## src/rtl/latch_wr_sequencer_if.sv

```systemverilog
// Producer handshake plus latch-bank drive bus for latch_wr_sequencer.
// lat_p exists only when LATCH_WR_SEQUENCER_PARITY_EN is defined.
interface latch_wr_sequencer_if #(
  parameter int DATA_W = 8,
  parameter int ADDR_W = 2
);
  localparam int NLAT = 2 ** ADDR_W;

  logic              in_valid;
  logic              in_ready;
  logic [ADDR_W-1:0] in_addr;
  logic [DATA_W-1:0] in_data;
  logic [DATA_W-1:0] lat_d;
  logic [NLAT-1:0]   lat_en;
  logic              busy;
  logic              done;
`ifdef LATCH_WR_SEQUENCER_PARITY_EN
  logic              lat_p;
`endif

  modport master (
    output in_valid, in_addr, in_data,
    input  in_ready, lat_d, lat_en, busy, done
`ifdef LATCH_WR_SEQUENCER_PARITY_EN
    , input lat_p
`endif
  );

  modport slave (
    input  in_valid, in_addr, in_data,
    output in_ready, lat_d, lat_en, busy, done
`ifdef LATCH_WR_SEQUENCER_PARITY_EN
    , output lat_p
`endif
  );
endinterface

```

## src/rtl/latch_wr_sequencer.sv

```systemverilog
// Setup/pulse/hold write sequencer for a bank of enable-gated latches.
// Optional parity output under LATCH_WR_SEQUENCER_PARITY_EN.
module latch_wr_sequencer #(
  parameter int DATA_W    = 8,
  parameter int ADDR_W    = 2,
  parameter int SETUP_CYC = 1,
  parameter int PULSE_CYC = 2,
  parameter int HOLD_CYC  = 1
) (
  input  logic                 clk,
  input  logic                 reset,
  latch_wr_sequencer_if.slave  bus
);
  localparam int NLAT = 2 ** ADDR_W;
  localparam logic [3:0] SETUP_LD = 4'(SETUP_CYC - 1);
  localparam logic [3:0] PULSE_LD = 4'(PULSE_CYC - 1);
  localparam logic [3:0] HOLD_LD  = 4'(HOLD_CYC - 1);

  typedef enum logic [1:0] {IDLE, SETUP, PULSE, HOLD} state_e;

  state_e            state_q, state_d;
  logic [3:0]        cnt_q, cnt_d;
  logic [ADDR_W-1:0] addr_q, addr_d;
  logic [DATA_W-1:0] lat_d_q, lat_d_d;
  logic [NLAT-1:0]   lat_en_q, lat_en_d;
  logic              ready_q, ready_d;
  logic              busy_q, busy_d;
  logic              done_q, done_d;
  logic              accept;

  assign accept = (state_q == IDLE) && ready_q && bus.in_valid;

  always_ff @(posedge clk or posedge reset) begin
    if (reset) begin
      state_q <= IDLE;
      cnt_q   <= '0;
    end else begin
      state_q <= state_d;
      cnt_q   <= cnt_d;
    end
  end

  always_comb begin
    state_d = state_q;
    cnt_d   = cnt_q;
    case (state_q)
      IDLE: if (accept) begin
        state_d = SETUP;
        cnt_d   = SETUP_LD;
      end
      SETUP: if (cnt_q == 4'd0) begin
        state_d = PULSE;
        cnt_d   = PULSE_LD;
      end else cnt_d = cnt_q - 4'd1;
      PULSE: if (cnt_q == 4'd0) begin
        state_d = HOLD;
        cnt_d   = HOLD_LD;
      end else cnt_d = cnt_q - 4'd1;
      HOLD: if (cnt_q == 4'd0) begin
        state_d = IDLE;
        cnt_d   = '0;
      end else cnt_d = cnt_q - 4'd1;
      default: begin
        state_d = IDLE;
        cnt_d   = '0;
      end
    endcase
  end

  // Outputs are decoded from the next state so every pin is a plain flop.
  always_comb begin
    addr_d   = accept ? bus.in_addr : addr_q;
    lat_d_d  = accept ? bus.in_data : lat_d_q;
    lat_en_d = (state_d == PULSE) ? (NLAT'(1) << addr_q) : '0;
    busy_d   = (state_d != IDLE);
    ready_d  = (state_d == IDLE);
    done_d   = (state_q == HOLD) && (state_d == IDLE);
  end

  always_ff @(posedge clk or posedge reset) begin
    if (reset) begin
      addr_q   <= '0;
      lat_d_q  <= '0;
      lat_en_q <= '0;
      ready_q  <= 1'b0;
      busy_q   <= 1'b0;
      done_q   <= 1'b0;
    end else begin
      addr_q   <= addr_d;
      lat_d_q  <= lat_d_d;
      lat_en_q <= lat_en_d;
      ready_q  <= ready_d;
      busy_q   <= busy_d;
      done_q   <= done_d;
    end
  end

  assign bus.in_ready = ready_q;
  assign bus.lat_d    = lat_d_q;
  assign bus.lat_en   = lat_en_q;
  assign bus.busy     = busy_q;
  assign bus.done     = done_q;

`ifdef LATCH_WR_SEQUENCER_PARITY_EN
  logic lat_p_q, lat_p_d;

  assign lat_p_d = accept ? ^bus.in_data : lat_p_q;

  always_ff @(posedge clk or posedge reset) begin
    if (reset) lat_p_q <= 1'b0;
    else       lat_p_q <= lat_p_d;
  end

  assign bus.lat_p = lat_p_q;
`endif
endmodule

```

## src/flat_wrapper.sv

```systemverilog
// flat-port wrapper written by rule: the top's interface ports become plain ports
module latch_wr_sequencer_flat 
#(
  parameter int DATA_W    = 8,
  parameter int ADDR_W    = 2,
  parameter int SETUP_CYC = 1,
  parameter int PULSE_CYC = 2,
  parameter int HOLD_CYC  = 1
)
  (clk, reset, bus_in_valid, bus_in_addr, bus_in_data, bus_in_ready, bus_lat_d, bus_lat_en, bus_busy, bus_done);
  latch_wr_sequencer_if #(.DATA_W(DATA_W), .ADDR_W(ADDR_W)) bus_i ();
  input  logic clk;
  input  logic reset;
  input wire logic [$bits(bus_i.in_valid)-1:0] bus_in_valid;
  input wire logic [$bits(bus_i.in_addr)-1:0] bus_in_addr;
  input wire logic [$bits(bus_i.in_data)-1:0] bus_in_data;
  output wire logic [$bits(bus_i.in_ready)-1:0] bus_in_ready;
  output wire logic [$bits(bus_i.lat_d)-1:0] bus_lat_d;
  output wire logic [$bits(bus_i.lat_en)-1:0] bus_lat_en;
  output wire logic [$bits(bus_i.busy)-1:0] bus_busy;
  output wire logic [$bits(bus_i.done)-1:0] bus_done;
  assign bus_i.in_valid = bus_in_valid;
  assign bus_i.in_addr = bus_in_addr;
  assign bus_i.in_data = bus_in_data;
  assign bus_in_ready = bus_i.in_ready;
  assign bus_lat_d = bus_i.lat_d;
  assign bus_lat_en = bus_i.lat_en;
  assign bus_busy = bus_i.busy;
  assign bus_done = bus_i.done;
  latch_wr_sequencer #(.DATA_W(DATA_W), .ADDR_W(ADDR_W), .SETUP_CYC(SETUP_CYC), .PULSE_CYC(PULSE_CYC), .HOLD_CYC(HOLD_CYC)) u_core (.clk(clk), .reset(reset), .bus(bus_i));
endmodule
```

## config.mk

```make
export PLATFORM = asap7
export DESIGN_NAME = latch_wr_sequencer_flat
export DESIGN_NICKNAME = d
export VERILOG_FILES = /design/src/rtl/latch_wr_sequencer_if.sv /design/src/rtl/latch_wr_sequencer.sv /design/src/flat_wrapper.sv
export SDC_FILE = /design/constraint.sdc
export NUM_CORES = 1
export LEC_CHECK = 0
export ABC_AREA = 1
export ABC_CLOCK_PERIOD_IN_PS = 176
export BUFFER_PORTS_ARGS = -buffer_cell BUFx3_ASAP7_75t_R
export CAP_MARGIN = 20
export CORE_ASPECT_RATIO = 0.5
export CORE_MARGIN = 0.75
export CORE_UTILIZATION = 48
export CORNER = BC
export DETAILED_ROUTE_END_ITERATION = 7
export HOLD_SLACK_MARGIN = 5.0
export PLACE_DENSITY = 0.73
export SLEW_MARGIN = 30
export SYNTH_ARGS = -nofsm -noshare
export SYNTH_HDL_FRONTEND = slang
export SYNTH_SLANG_ARGS = --single-unit
```

## constraint.sdc

```tcl
# times in ps, capacitances in fF
create_clock -name clk -period 176 [get_ports clk]
set_input_delay 8.8 -clock clk [delete_from_list [all_inputs] [get_ports clk]]
set_output_delay 8.8 -clock clk [all_outputs]
set_load 2 [all_outputs]
```

-- Yosys cells after proc, flatten, opt, wreduce, memory -nomap -nowiden
Index checks and enable logic that the tools add are counted.
- add/subtract/negate cells: 1
- eq/ne operators: 5
- shift-type cells: 1
- muxes and demuxes: 10
- reduce and logical (&&, ||, !) cells: 8
- operators by type and width (cell ; count):
    $mux 4 ; 4
    $pmux 4 s3 ; 1
    $mux 2 ; 4
    $pmux 2 s4 ; 1
    $eq 2x2->1 const B ; 3
    $logic_not 2->1 ; 2
    $logic_not 4->1 ; 1
    $shl 1x2->4 const A ; 1
    $sub 4x1->4 const B ; 1
    $logic_and 1x1->1 ; 3
    $eq 2x1->1 const B ; 1
    $ne 2x1->1 const B ; 1
    $reduce_bool 2->1 ; 1
    $reduce_or 2->1 ; 1
- register bits after elaboration: 23
- input bits: 13
- word-level logic and storage cells: 33

-- Depth between registers and ports, before layout
Gate-level depths: netlist of run 1.
- depth in word-level cells: 7
- gate-level depth with buffers: 7

-- Worst setup path after synthesis of run 1
Ideal clock, no wire load.
- path type: flip-flop to flip-flop
- start point: register u_core.cnt_q[1]
- end point: register u_core.busy_q, in the netlist u_core.bus.busy
- arrival time: 137.2 ps
- path slack: 24.1 ps
- stages on the path, launching flop included: 7
- path buffers: 1
- cell sequence: DFFASRHQNx1 -> NAND2x2 -> NOR3x1 -> AOI21x1 -> BUFx6f -> NOR2x2 -> INVx4
- cells in the longest elaborated chain, start to end: 4
- ends and longest elaborated chain (what ; RTL line ; source):
    start, declared ; latch_wr_sequencer.sv:22 ; logic [3:0] cnt_q, cnt_d;
    start signal, assigned ; latch_wr_sequencer.sv:39 ; cnt_q <= cnt_d;
    $logic_not 4->1 * ; latch_wr_sequencer.sv:51, latch_wr_sequencer.sv:55, latch_wr_sequencer.sv:59 ;
    $mux 2, on equally long branches ; latch_wr_sequencer.sv:59, latch_wr_sequencer.sv:51, latch_wr_sequencer.sv:55 ;
    $pmux 2 s4 * ; latch_wr_sequencer.sv:46 ; case (state_q)
    via u_core.state_d[0] ; latch_wr_sequencer.sv:21 ; state_e state_q, state_d;
    $reduce_bool 2->1 * ; latch_wr_sequencer.sv:75 ; busy_d = (state_d != IDLE);
    via u_core.busy_d ; latch_wr_sequencer.sv:27 ; logic busy_q, busy_d;
    end signal, assigned ; latch_wr_sequencer.sv:93 ; busy_q <= busy_d;
    end, declared ; latch_wr_sequencer.sv:27 ;
The timed path passes the listed nets; every way through them passes the cells marked *.
A chain may end at the register's enable or synchronous reset.

-- Final worst setup path of run 1
- start point: register u_core.cnt_q[2]
- end point: register u_core.lat_en_q[3], in the netlist u_core.bus.lat_en[3]
- cells in the longest elaborated chain, start to end: 5
- ends and longest elaborated chain (what ; RTL line ; source):
    $logic_not 4->1 * ; latch_wr_sequencer.sv:51, latch_wr_sequencer.sv:55, latch_wr_sequencer.sv:59 ;
    $mux 2, on equally long branches ; latch_wr_sequencer.sv:59, latch_wr_sequencer.sv:51, latch_wr_sequencer.sv:55 ;
    $pmux 2 s4 * ; latch_wr_sequencer.sv:46 ;
    $eq 2x2->1 * ; latch_wr_sequencer.sv:74 ; lat_en_d = (state_d == PULSE) ? (NLAT'(1) << addr_q) : '0;
    $mux 4 * ; latch_wr_sequencer.sv:74 ;
    via u_core.lat_en_d[3] ; latch_wr_sequencer.sv:25 ; logic [NLAT-1:0] lat_en_q, lat_en_d;
    end signal, assigned ; latch_wr_sequencer.sv:91 ; lat_en_q <= lat_en_d;
    end, declared ; latch_wr_sequencer.sv:25 ;
Marked as above.

==> impl_metrics.toml, run 1 <==
[run_status]
status = "complete, no violations"

[layout]
final_area_um2 = 22.6
drive_above_1_share_pct = 36.6
diodes = 0
fin_util_pct = 67.9
syn_to_final_growth_pct = 38.7
final_nets = 200
nFillCells = 187

[synth]
synth_top_cell_by_area = "DFFASRHQNx1"
async_flop_share_pct = 100
ys.flop_type = "DFFASRHQNx1"
synth_cell_type_count = 22
synth_top_area_share_pct = 53.6
syn_inst = 111
ys_top_cells_by_count = "INVx1, DFFASRHQNx1, AND3x1, AO21x1, NAND2x1"
synth.most_common_cell = "INVx1"
yosysWarningCount = 1
ys_seq_area_share_pct = 53.6
syn_area_um2 = 16.3
synth.ff_latch_count = 23
syn-mean-instance-area_um2 = 0.147
yosys-top-cells-area = "DFFASRHQNx1, AND3x1, INVx1"

[power]
p_leak_nw = 10.5
ir_drop_mv = 10.1
switching_share_pct = 41.8
p_comb_share_pct = 54.0
power-per-cell-area_nw_per_um2 = 42900
p_seq_share_pct = 33.3
internal_power_mw = 0.564
p_switching_mw = 0.405
power_mw = 0.969
power_frac_clock_pct = 12.7

[grt]
grt_max_degree = 24
grt_pass1_vias = 1217
gr-usage-all-layers_pct = 7.22
grt_pass1_wl_um = 486
grt-ovfl-total = 0

[cts]
post_cts_resized = 0
cts_inserted_buffers = 3
cts_sinks = 23
clock_latency_ps = 36
cts_tree = "done"
htree_num_levels = 1
clk_pin_slew_ps = 30
root_buffer = "BUFx2"
cts_buffer_depth = 2

[sta]
tightest_slew_ps = 140
maxSlewViolCount = 0
finalClockSkew_ps = 3.19
finalCriticalPeriod_ps = 168
fmax_mhz = 5950
final.setup.tns_ps = 0
final-setup-viol-count = 0
fin_crit_sh_pct = 95.5
maxSlewHeadroom_pct = 56.2
finalHoldViolCount = 0
rsz0062_at_grt = "false"

[flow_run]
maxCapViolations = 0

[floorplan]
ios = 28
core_um2 = 33.2
die_w_um = 9.73
initial_utilization_pct = 48.9
core.rowCount = 15
die_y_um = 5.62
dieArea_um2 = 54.7

[worst_hold_path]
hold_path_end = "u_core.state_q[0]"
holdCritStartpoint = "bus_in_valid"
hold_class = "primary input to register"
hold_depth = 5

[route]
ant_nets = 0
finalWirelength_um = 293
drtPass1Iterations = 3
route.detailed.drc = 0
drtIter0Drc = 9
via_count = 1182
wire_per_inst_um = 1.36
viasPerCell = 5.47

[worst_setup_path]
cp_max_fo = 5
r2r_slack_ps = 8
worstReg2RegEnd = "u_core.bus.lat_en[3]"
startpoint = "u_core.cnt_q[2]"
cp.required_ps = 200
crit_path_end_kind = "register"
worst-r2r-cell-count = 6
startpoint_type = "register"
crit_arrival_ps = 192
criticalPathCategory = "register to register"
r2r-start = "u_core.cnt_q[2]"

[placement]
place_hpwl_um = 190
port-buffer-count = 27
placed_area_um2 = 20.4
globalplace.congestion = 0.545
## placed cells by master (no fill, tap or decap), types with 5 or more instances in the layout
cell	n
NAND2x1	8
BUFx3	31
TIEHIx1	23
AND3x1	12
NOR3x1	5
DFFASRHQNx1	23
INVx1	24
AO21x1	11
BUFx2	24
## power groups by stage
stage	logic, mW	clock network (mW)	registers, mW
detailed placement	0.492	0	0.328
finish	0.523	0.123	0.323
floorplan	0.397	0	0.324
CTS	0.504	0.124	0.323
global placement	0.487	0	0.327
global route	0.550	0.130	0.327
## worst max-delay path by stage
stage / to / slack [ps]
after detailed placement: u_core.bus.busy / 10
final: u_core.bus.lat_en[3] / 8
after CTS: u_core.bus.busy / 6
after floorplan: u_core.bus.busy / 24
after global routing: u_core.bus.lat_en[0] / 0.8
after global placement: u_core.bus.busy / 13
## cell families (layout without fill, tap and decap cells)
kind of cell	Yosys count	count (layout)	synth area share, %
AOI/OAI and AO/OA	19	19	12.2
xor gates and xnor gates	1	1	0.986
buffers and inverters	33	86	10.9
DFF	23	23	53.6
other	1	23	0.269
and+or+nand+nor	34	34	22.0
## registers in the layout, summed over array words and instances, names as in the netlist
register and cells:
u_core.addr_q 2, u_core.bus.busy 1, u_core.bus.done 1, u_core.bus.in_ready 1, u_core.bus.lat_d 8, u_core.bus.lat_en 4, u_core.cnt_q 4, u_core.state_q 2
## metrics by stage
stage	setup slack, ps	hold WS, ps	instances
final	8.00	7.76	216
after global routing	0.821	9.22	216
after CTS	5.86	9.23	215
after floorplan	24.1	20.5	133
after global placement	13.2	31.8	190
after detailed placement	9.64	32.1	190
## what timing repair did
| action | CTS | global route |
|---|---|---|
| hold buffers | 21 | 0 |
| hold endpoints to repair | 33 | 0 |
| setup endpoints to repair | 0 | 1 |
| setup buffers | 0 | 1 |
## layout make-up
| cell class | count | area, um2 | area share [%] |
|---|---|---|---|
| Tap cell | 30 | 0.875 | 3.88 |
| Multi-Input combinational cell | 54 | 5.73 | 25.4 |
| Timing Repair Buffer | 53 | 4.39 | 19.4 |
| Tie cell | 23 | 1.01 | 4.46 |
| Inverter | 29 | 1.40 | 6.20 |
| Sequential cell | 23 | 8.72 | 38.6 |
| Clock buffer | 4 | 0.452 | 2.00 |
## critical path, stage by stage (launching register included)
cell,delay [ps]
DFFASRHQNx1,59
NAND2x2,26
NOR2x2,13
NAND2x1,12
AOI21x1,16
BUFx6f,19
NOR3x1,8
## metal layers
metal | routed length (um) | track usage (%)
M2 | 99 | 12.7
M3 | 154 | 16.9
M4 | 20 | 2.41
M5 | 18 | 3.34
M6 | 0 | 0
M7 | 0 | 0
No activity file was read; power rests on OpenSTA's default activity.
==> run 2: changes to the inputs <==
- ABC_CLOCK_PERIOD_IN_PS: 176 -> 140
- PLACE_DENSITY: 0.73 -> 0.76
- clock period: 176 -> 140 ps (I/O delays scaled with it)
==> run 2 against run 1 <==
Against the previous run: the run now ends with setup timing unresolved; worst hold slack improved by 1.8 ps; die area unchanged; first-iteration DRC count up 67%; sequential share of layout area fell by 3.4 points; design area up 9.8%; register-to-register slack worse by 27 ps; critical endpoint unchanged; highest routed layer unchanged.
==> impl_metrics.toml, run 2 (synthesis results as in run 1) <==
[cts]
cts_sinks = 23
htree_num_levels = 1
cts_inserted_buffers = 3
clk_pin_slew_ps = 30
cts_tree = "done"
cts_buffer_depth = 2
root_buffer = "BUFx2"
clock_latency_ps = 37

[sta]
tightest_slew_ps = 46.4
worst_slack_ps = -19.5
finalCriticalPeriod_ps = 160
fmax_mhz = 6270
finalClockSkew_ps = 3.02
fin_crit_sh_pct = 114
maxSlewHeadroom_pct = 85.5
maxSlewViolCount = 0
final-setup-viol-count = 21
rsz0062_at_grt = "true"
finalHoldViolCount = 0

[route]
drt-m2-wl_um = 109
wl_m3_um = 182
via_count = 1283
route.detailed.drc = 0
ant_nets = 0
drtIter0Drc = 15
wire_per_inst_um = 1.42
wl_m4_um = 29
finalWirelength_um = 336
highest_layer = "M5"
drtPass1Iterations = 3
viasPerCell = 5.44

[grt]
grt_pass1_vias = 1196
grt_max_degree = 19
gr-usage-all-layers_pct = 7.78
grt_pass1_wl_um = 520
grt-ovfl-total = 0

[worst_setup_path]
criticalPathCategory = "register to register"
crit_path_end_kind = "register"
cp_max_fo = 4
worst-r2r-cell-count = 7
crit_arrival_ps = 184
cp.required_ps = 164
startpoint_type = "register"

[layout]
nFillCells = 156
layout_commonest_cell = "BUFx3"
diodes = 0
drive_above_1_share_pct = 43.7
final_area_um2 = 24.8
syn_to_final_growth_pct = 52.2
seq_area_um2 = 8.72
final_nets = 220
final_cells = 236
multi_input_area_um2 = 5.90
largest_reg_flops = 8
final_cell_mix = "BUFx3, BUFx2, INVx1"

[floorplan]
core.rowCount = 15
core_um2 = 33.2
initial_utilization_pct = 48.9
die_w_um = 9.73
dieArea_um2 = 54.7
die_y_um = 5.62
ios = 28

[power]
p_leak_nw = 13.0
p_switching_mw = 0.557
power-per-cell-area_nw_per_um2 = 55700
p_seq_share_pct = 29.2
power_frac_clock_pct = 11.5
internal_power_mw = 0.823
p_comb_share_pct = 59.3
switching_share_pct = 40.4
power_mw = 1.38
ir_drop_mv = 12.6

[run_status]
status = "finished with violations"
violations = "setup timing"

[flow_run]
maxCapViolations = 0

[placement]
dp.cells = 201
port-buffer-count = 27
placed_area_um2 = 21.6
place_hpwl_um = 210
globalplace.congestion = 0.539

[worst_hold_path]
hold_class = "primary input to register"
hold_depth = 5
[run 2: what timing repair did]
item                                    4_1_cts  5_1_grt
resized for setup                             4        4
hold buffers                                 24        0
hold endpoints to repair                     33        0
pin swaps                                     4       10
endpoints found under the setup margin       20       21
setup buffers                                 5        2
[run 2: area by class of cell]
cell class                 count  area share [%]
clock buffer                   4            1.82
tap                           30            3.53
timing repair buffer          73            25.8
inverter                      29            5.77
sequential                    23            35.2
tie                           23            4.06
multi-input combinational     54            23.8
[run 2: per-layer routing]
metal / GRT usage (%) / vias to the layer above
M1: - / 506
M2: 14.4 / 672
M3: 19.1 / 77
M4: 2.41 / 28
M5: 1.67 / 0
M6: 0 / 0
M7: 0 / -
[run 2: path summary, 6_finish.rpt]
check,start,to,slack [ps]
min in group asynchronous,reset,u_core.bus.lat_d[0],16
max,u_core.cnt_q[0],u_core.bus.lat_en[3],-20
min reg2reg,u_core.bus.lat_d[3],u_core.bus.lat_d[3],47
max in group asynchronous,reset,u_core.bus.lat_en[3],101
max reg2reg,u_core.cnt_q[0],u_core.bus.lat_en[3],-20
min,bus_in_valid,u_core.cnt_q[1],10
[run 2: metrics by stage]
| step | hold slack, ps | utilization [%] | setup WS [ps] | setup TNS (ps) |
|---|---|---|---|---|
| floorplan | 18.7 | - | -10.4 | -129 |
| global placement | 14.9 | 64.9 | -8.62 | -80.9 |
| detailed placement | 14.7 | 64.9 | -11.5 | -95.5 |
| CTS | 8.32 | 73.6 | -14.8 | -135 |
| global route | 7.94 | 74.5 | -22.2 | -278 |
| finish | 9.59 | 74.5 | -19.5 | -195 |
[run 2: power groups by stage]
| stage | sequential, mW | combinational, mW | clock [mW] |
|---|---|---|---|
| final | 0.403 | 0.819 | 0.159 |
| after global routing | 0.408 | 0.853 | 0.164 |
| after CTS | 0.401 | 0.790 | 0.156 |
| after detailed placement | 0.408 | 0.693 | 0 |
| after global placement | 0.407 | 0.687 | 0 |
| after floorplan | 0.407 | 0.507 | 0 |
[run 2: worst max-delay path, stage by stage, from the launching register on]
cell	delay, ps
DFFASRHQNx1	54
NAND2x2	16
BUFx6f	18
INVx4	6
NAND2x2	6
OAI21x1	21
INVx4	13
NOR3x1	10
==> run 3: changes to the inputs <==
- MAX_ROUTING_LAYER: default -> M5
==> run 3 against run 2 <==
Against the previous run: the run still ends with setup timing unresolved; maximum frequency up 2.5%; register-to-register slack better by 4 ps; total power down 2.8%; critical path depth down 1; sequential cell count unchanged; global-route usage up 2.9 points; wire length down 0.60%; largest cell class unchanged.
==> impl_metrics.toml, run 3 (synthesis results as in run 1) <==
[sta]
worst_slack_ps = -15.7
tightest_slew_ps = 40.3
fin_crit_sh_pct = 111
maxSlewHeadroom_pct = 87.4
fin_hold_ws_ps = 9.70
maxSlewViolCount = 0
final-setup-viol-count = 21
finalClockSkew_ps = 2.88
rsz0062_at_grt = "true"
finalCriticalPeriod_ps = 156
finalHoldViolCount = 0
fmax_mhz = 6420
final.setup.tns_ps = -198

[worst_setup_path]
cp_top_family = "flip-flops"
startpoint_type = "register"
crit_path_end_kind = "register"
critPathBufInv = 2
path_cells = "NAND2x2 -> BUFx3 -> NOR3x1 -> AOI21x1 -> NOR2x2 -> INVx4"
cp_max_fo = 4
max_stage_delay_ps = 54
crit_slowest_cell = "DFFASRHQNx1"
criticalPathCategory = "register to register"
cp.required_ps = 165
crit_arrival_ps = 181

[cts]
cts_tree = "done"
clk_pin_slew_ps = 30
cts_buffer_depth = 2
cts_sinks = 23
root_buffer = "BUFx2"
clock_latency_ps = 37
cts_inserted_buffers = 3
htree_num_levels = 1

[route]
viasPerCell = 5.41
via_count = 1266
wire_per_inst_um = 1.43
ant_nets = 0
finalWirelength_um = 334
route.detailed.drc = 0
drtIter0Drc = 16
drtPass1Iterations = 4

[floorplan]
dieArea_um2 = 54.7
die_w_um = 9.73
core.rowCount = 15
initial_utilization_pct = 48.9
core_um2 = 33.2
ios = 28
die_y_um = 5.62

[placement]
globalplace.congestion = 0.568
post-place-ws_ps = -10.3
placed_area_um2 = 21.5
place_hpwl_um = 210
port-buffer-count = 27
dp.cells = 200

[layout]
final_cell_mix = "BUFx3, BUFx2, INVx1, DFFASRHQNx1, TIEHIx1"
layout_commonest_cell = "BUFx3"
final_cells = 234
largest_reg_flops = 8
final_nets = 218
final_area_um2 = 24.5
syn_to_final_growth_pct = 50.8
drive_above_1_share_pct = 43.1
diodes = 0

[power]
power-per-cell-area_nw_per_um2 = 54700
ir_drop_mv = 11.6
p_leak_nw = 12.8

[grt]
use_m4_pct = 3.07
use_m2_pct = 15.0
grt-ovfl-total = 0
grt.busiest_layer = "M3"
grt_max_degree = 19
gr-usage-all-layers_pct = 10.7
grt_pass1_vias = 1264
grt_pass1_wl_um = 546
grt_util_m3_pct = 17.8

[run_status]
violations = "setup timing"
status = "finished with violations"

[worst_hold_path]
hold_class = "primary input to register"

[flow_run]
maxCapViolations = 0
run 3: changes by cell type in the layout (fill, tap and decap cells not counted):
cell / before / now
NAND2x2: 4 / 3
INVx1: 24 / 23
NAND2x1: 6 / 7
BUFx3: 43 / 41
INVx3: 0 / 1
INVx4: 3 / 2
INVx2: 2 / 3
run 3: where the power goes:
part / internal [mW] / total, mW / switching (mW)
clock: 0.0779 / 0.158 / 0.0797
sequential: 0.345 / 0.400 / 0.0547
combinational: 0.379 / 0.784 / 0.405
run 3: stage by stage:
step	total power, mW	utilization (%)
detailed placement	1.11	64.8
finish	1.34	73.8
CTS	1.32	73.3
floorplan	0.914	-
global route	1.39	73.8
global placement	1.10	64.8
run 3: path summary, 6_finish.rpt:
kind                                     startpoint              endpoint  slack (ps)  depth (start not counted)
worst min register to register  u_core.bus.lat_d[7]   u_core.bus.lat_d[7]          47                          2
worst max register to register      u_core.cnt_q[0]       u_core.bus.busy         -16                          6
min in group asynchronous                     reset   u_core.bus.lat_d[0]          16                          6
max in group asynchronous                     reset  u_core.bus.lat_en[3]         102                          6
worst max-delay path                u_core.cnt_q[0]       u_core.bus.busy         -16                          6
worst min-delay path                   bus_in_valid       u_core.cnt_q[2]          10                          6
run 3: cell type report:
type	instances	area, um2
inverter	29	1.43
tap	30	0.875
multi-input combinational	54	5.85
timing repair buffer	71	6.21
sequential	23	8.72
tie	23	1.01
fill	173	8.70
clock buffer	4	0.452
run 3: metal layers:
layer / vias to the layer above / wire [um] / part of all wire [%]
M1: 502 / - / -
M2: 671 / 111 / 33
M3: 65 / 165 / 49
M4: 28 / 25 / 7.5
M5: 0 / 32 / 9.6
M6: 0 / 0 / 0
M7: - / 0 / 0
run 3: worst reg2reg max path: stages, from the launching register on:
cell and delay, ps:
DFFASRHQNx1 54, NAND2x2 21, BUFx3 17, NOR3x1 9, AOI21x1 21, NOR2x2 15
INVx4 6
run 3: what timing repair did:
item / 4_1_cts / 5_1_grt
endpoints found under the hold margin: 33 / 0
cloned: 1 / 0
setup endpoints to repair: 20 / 20
setup buffers: 4 / 1
hold buffers: 24 / 0
resized for setup: 5 / 2
pin swaps: 5 / 4
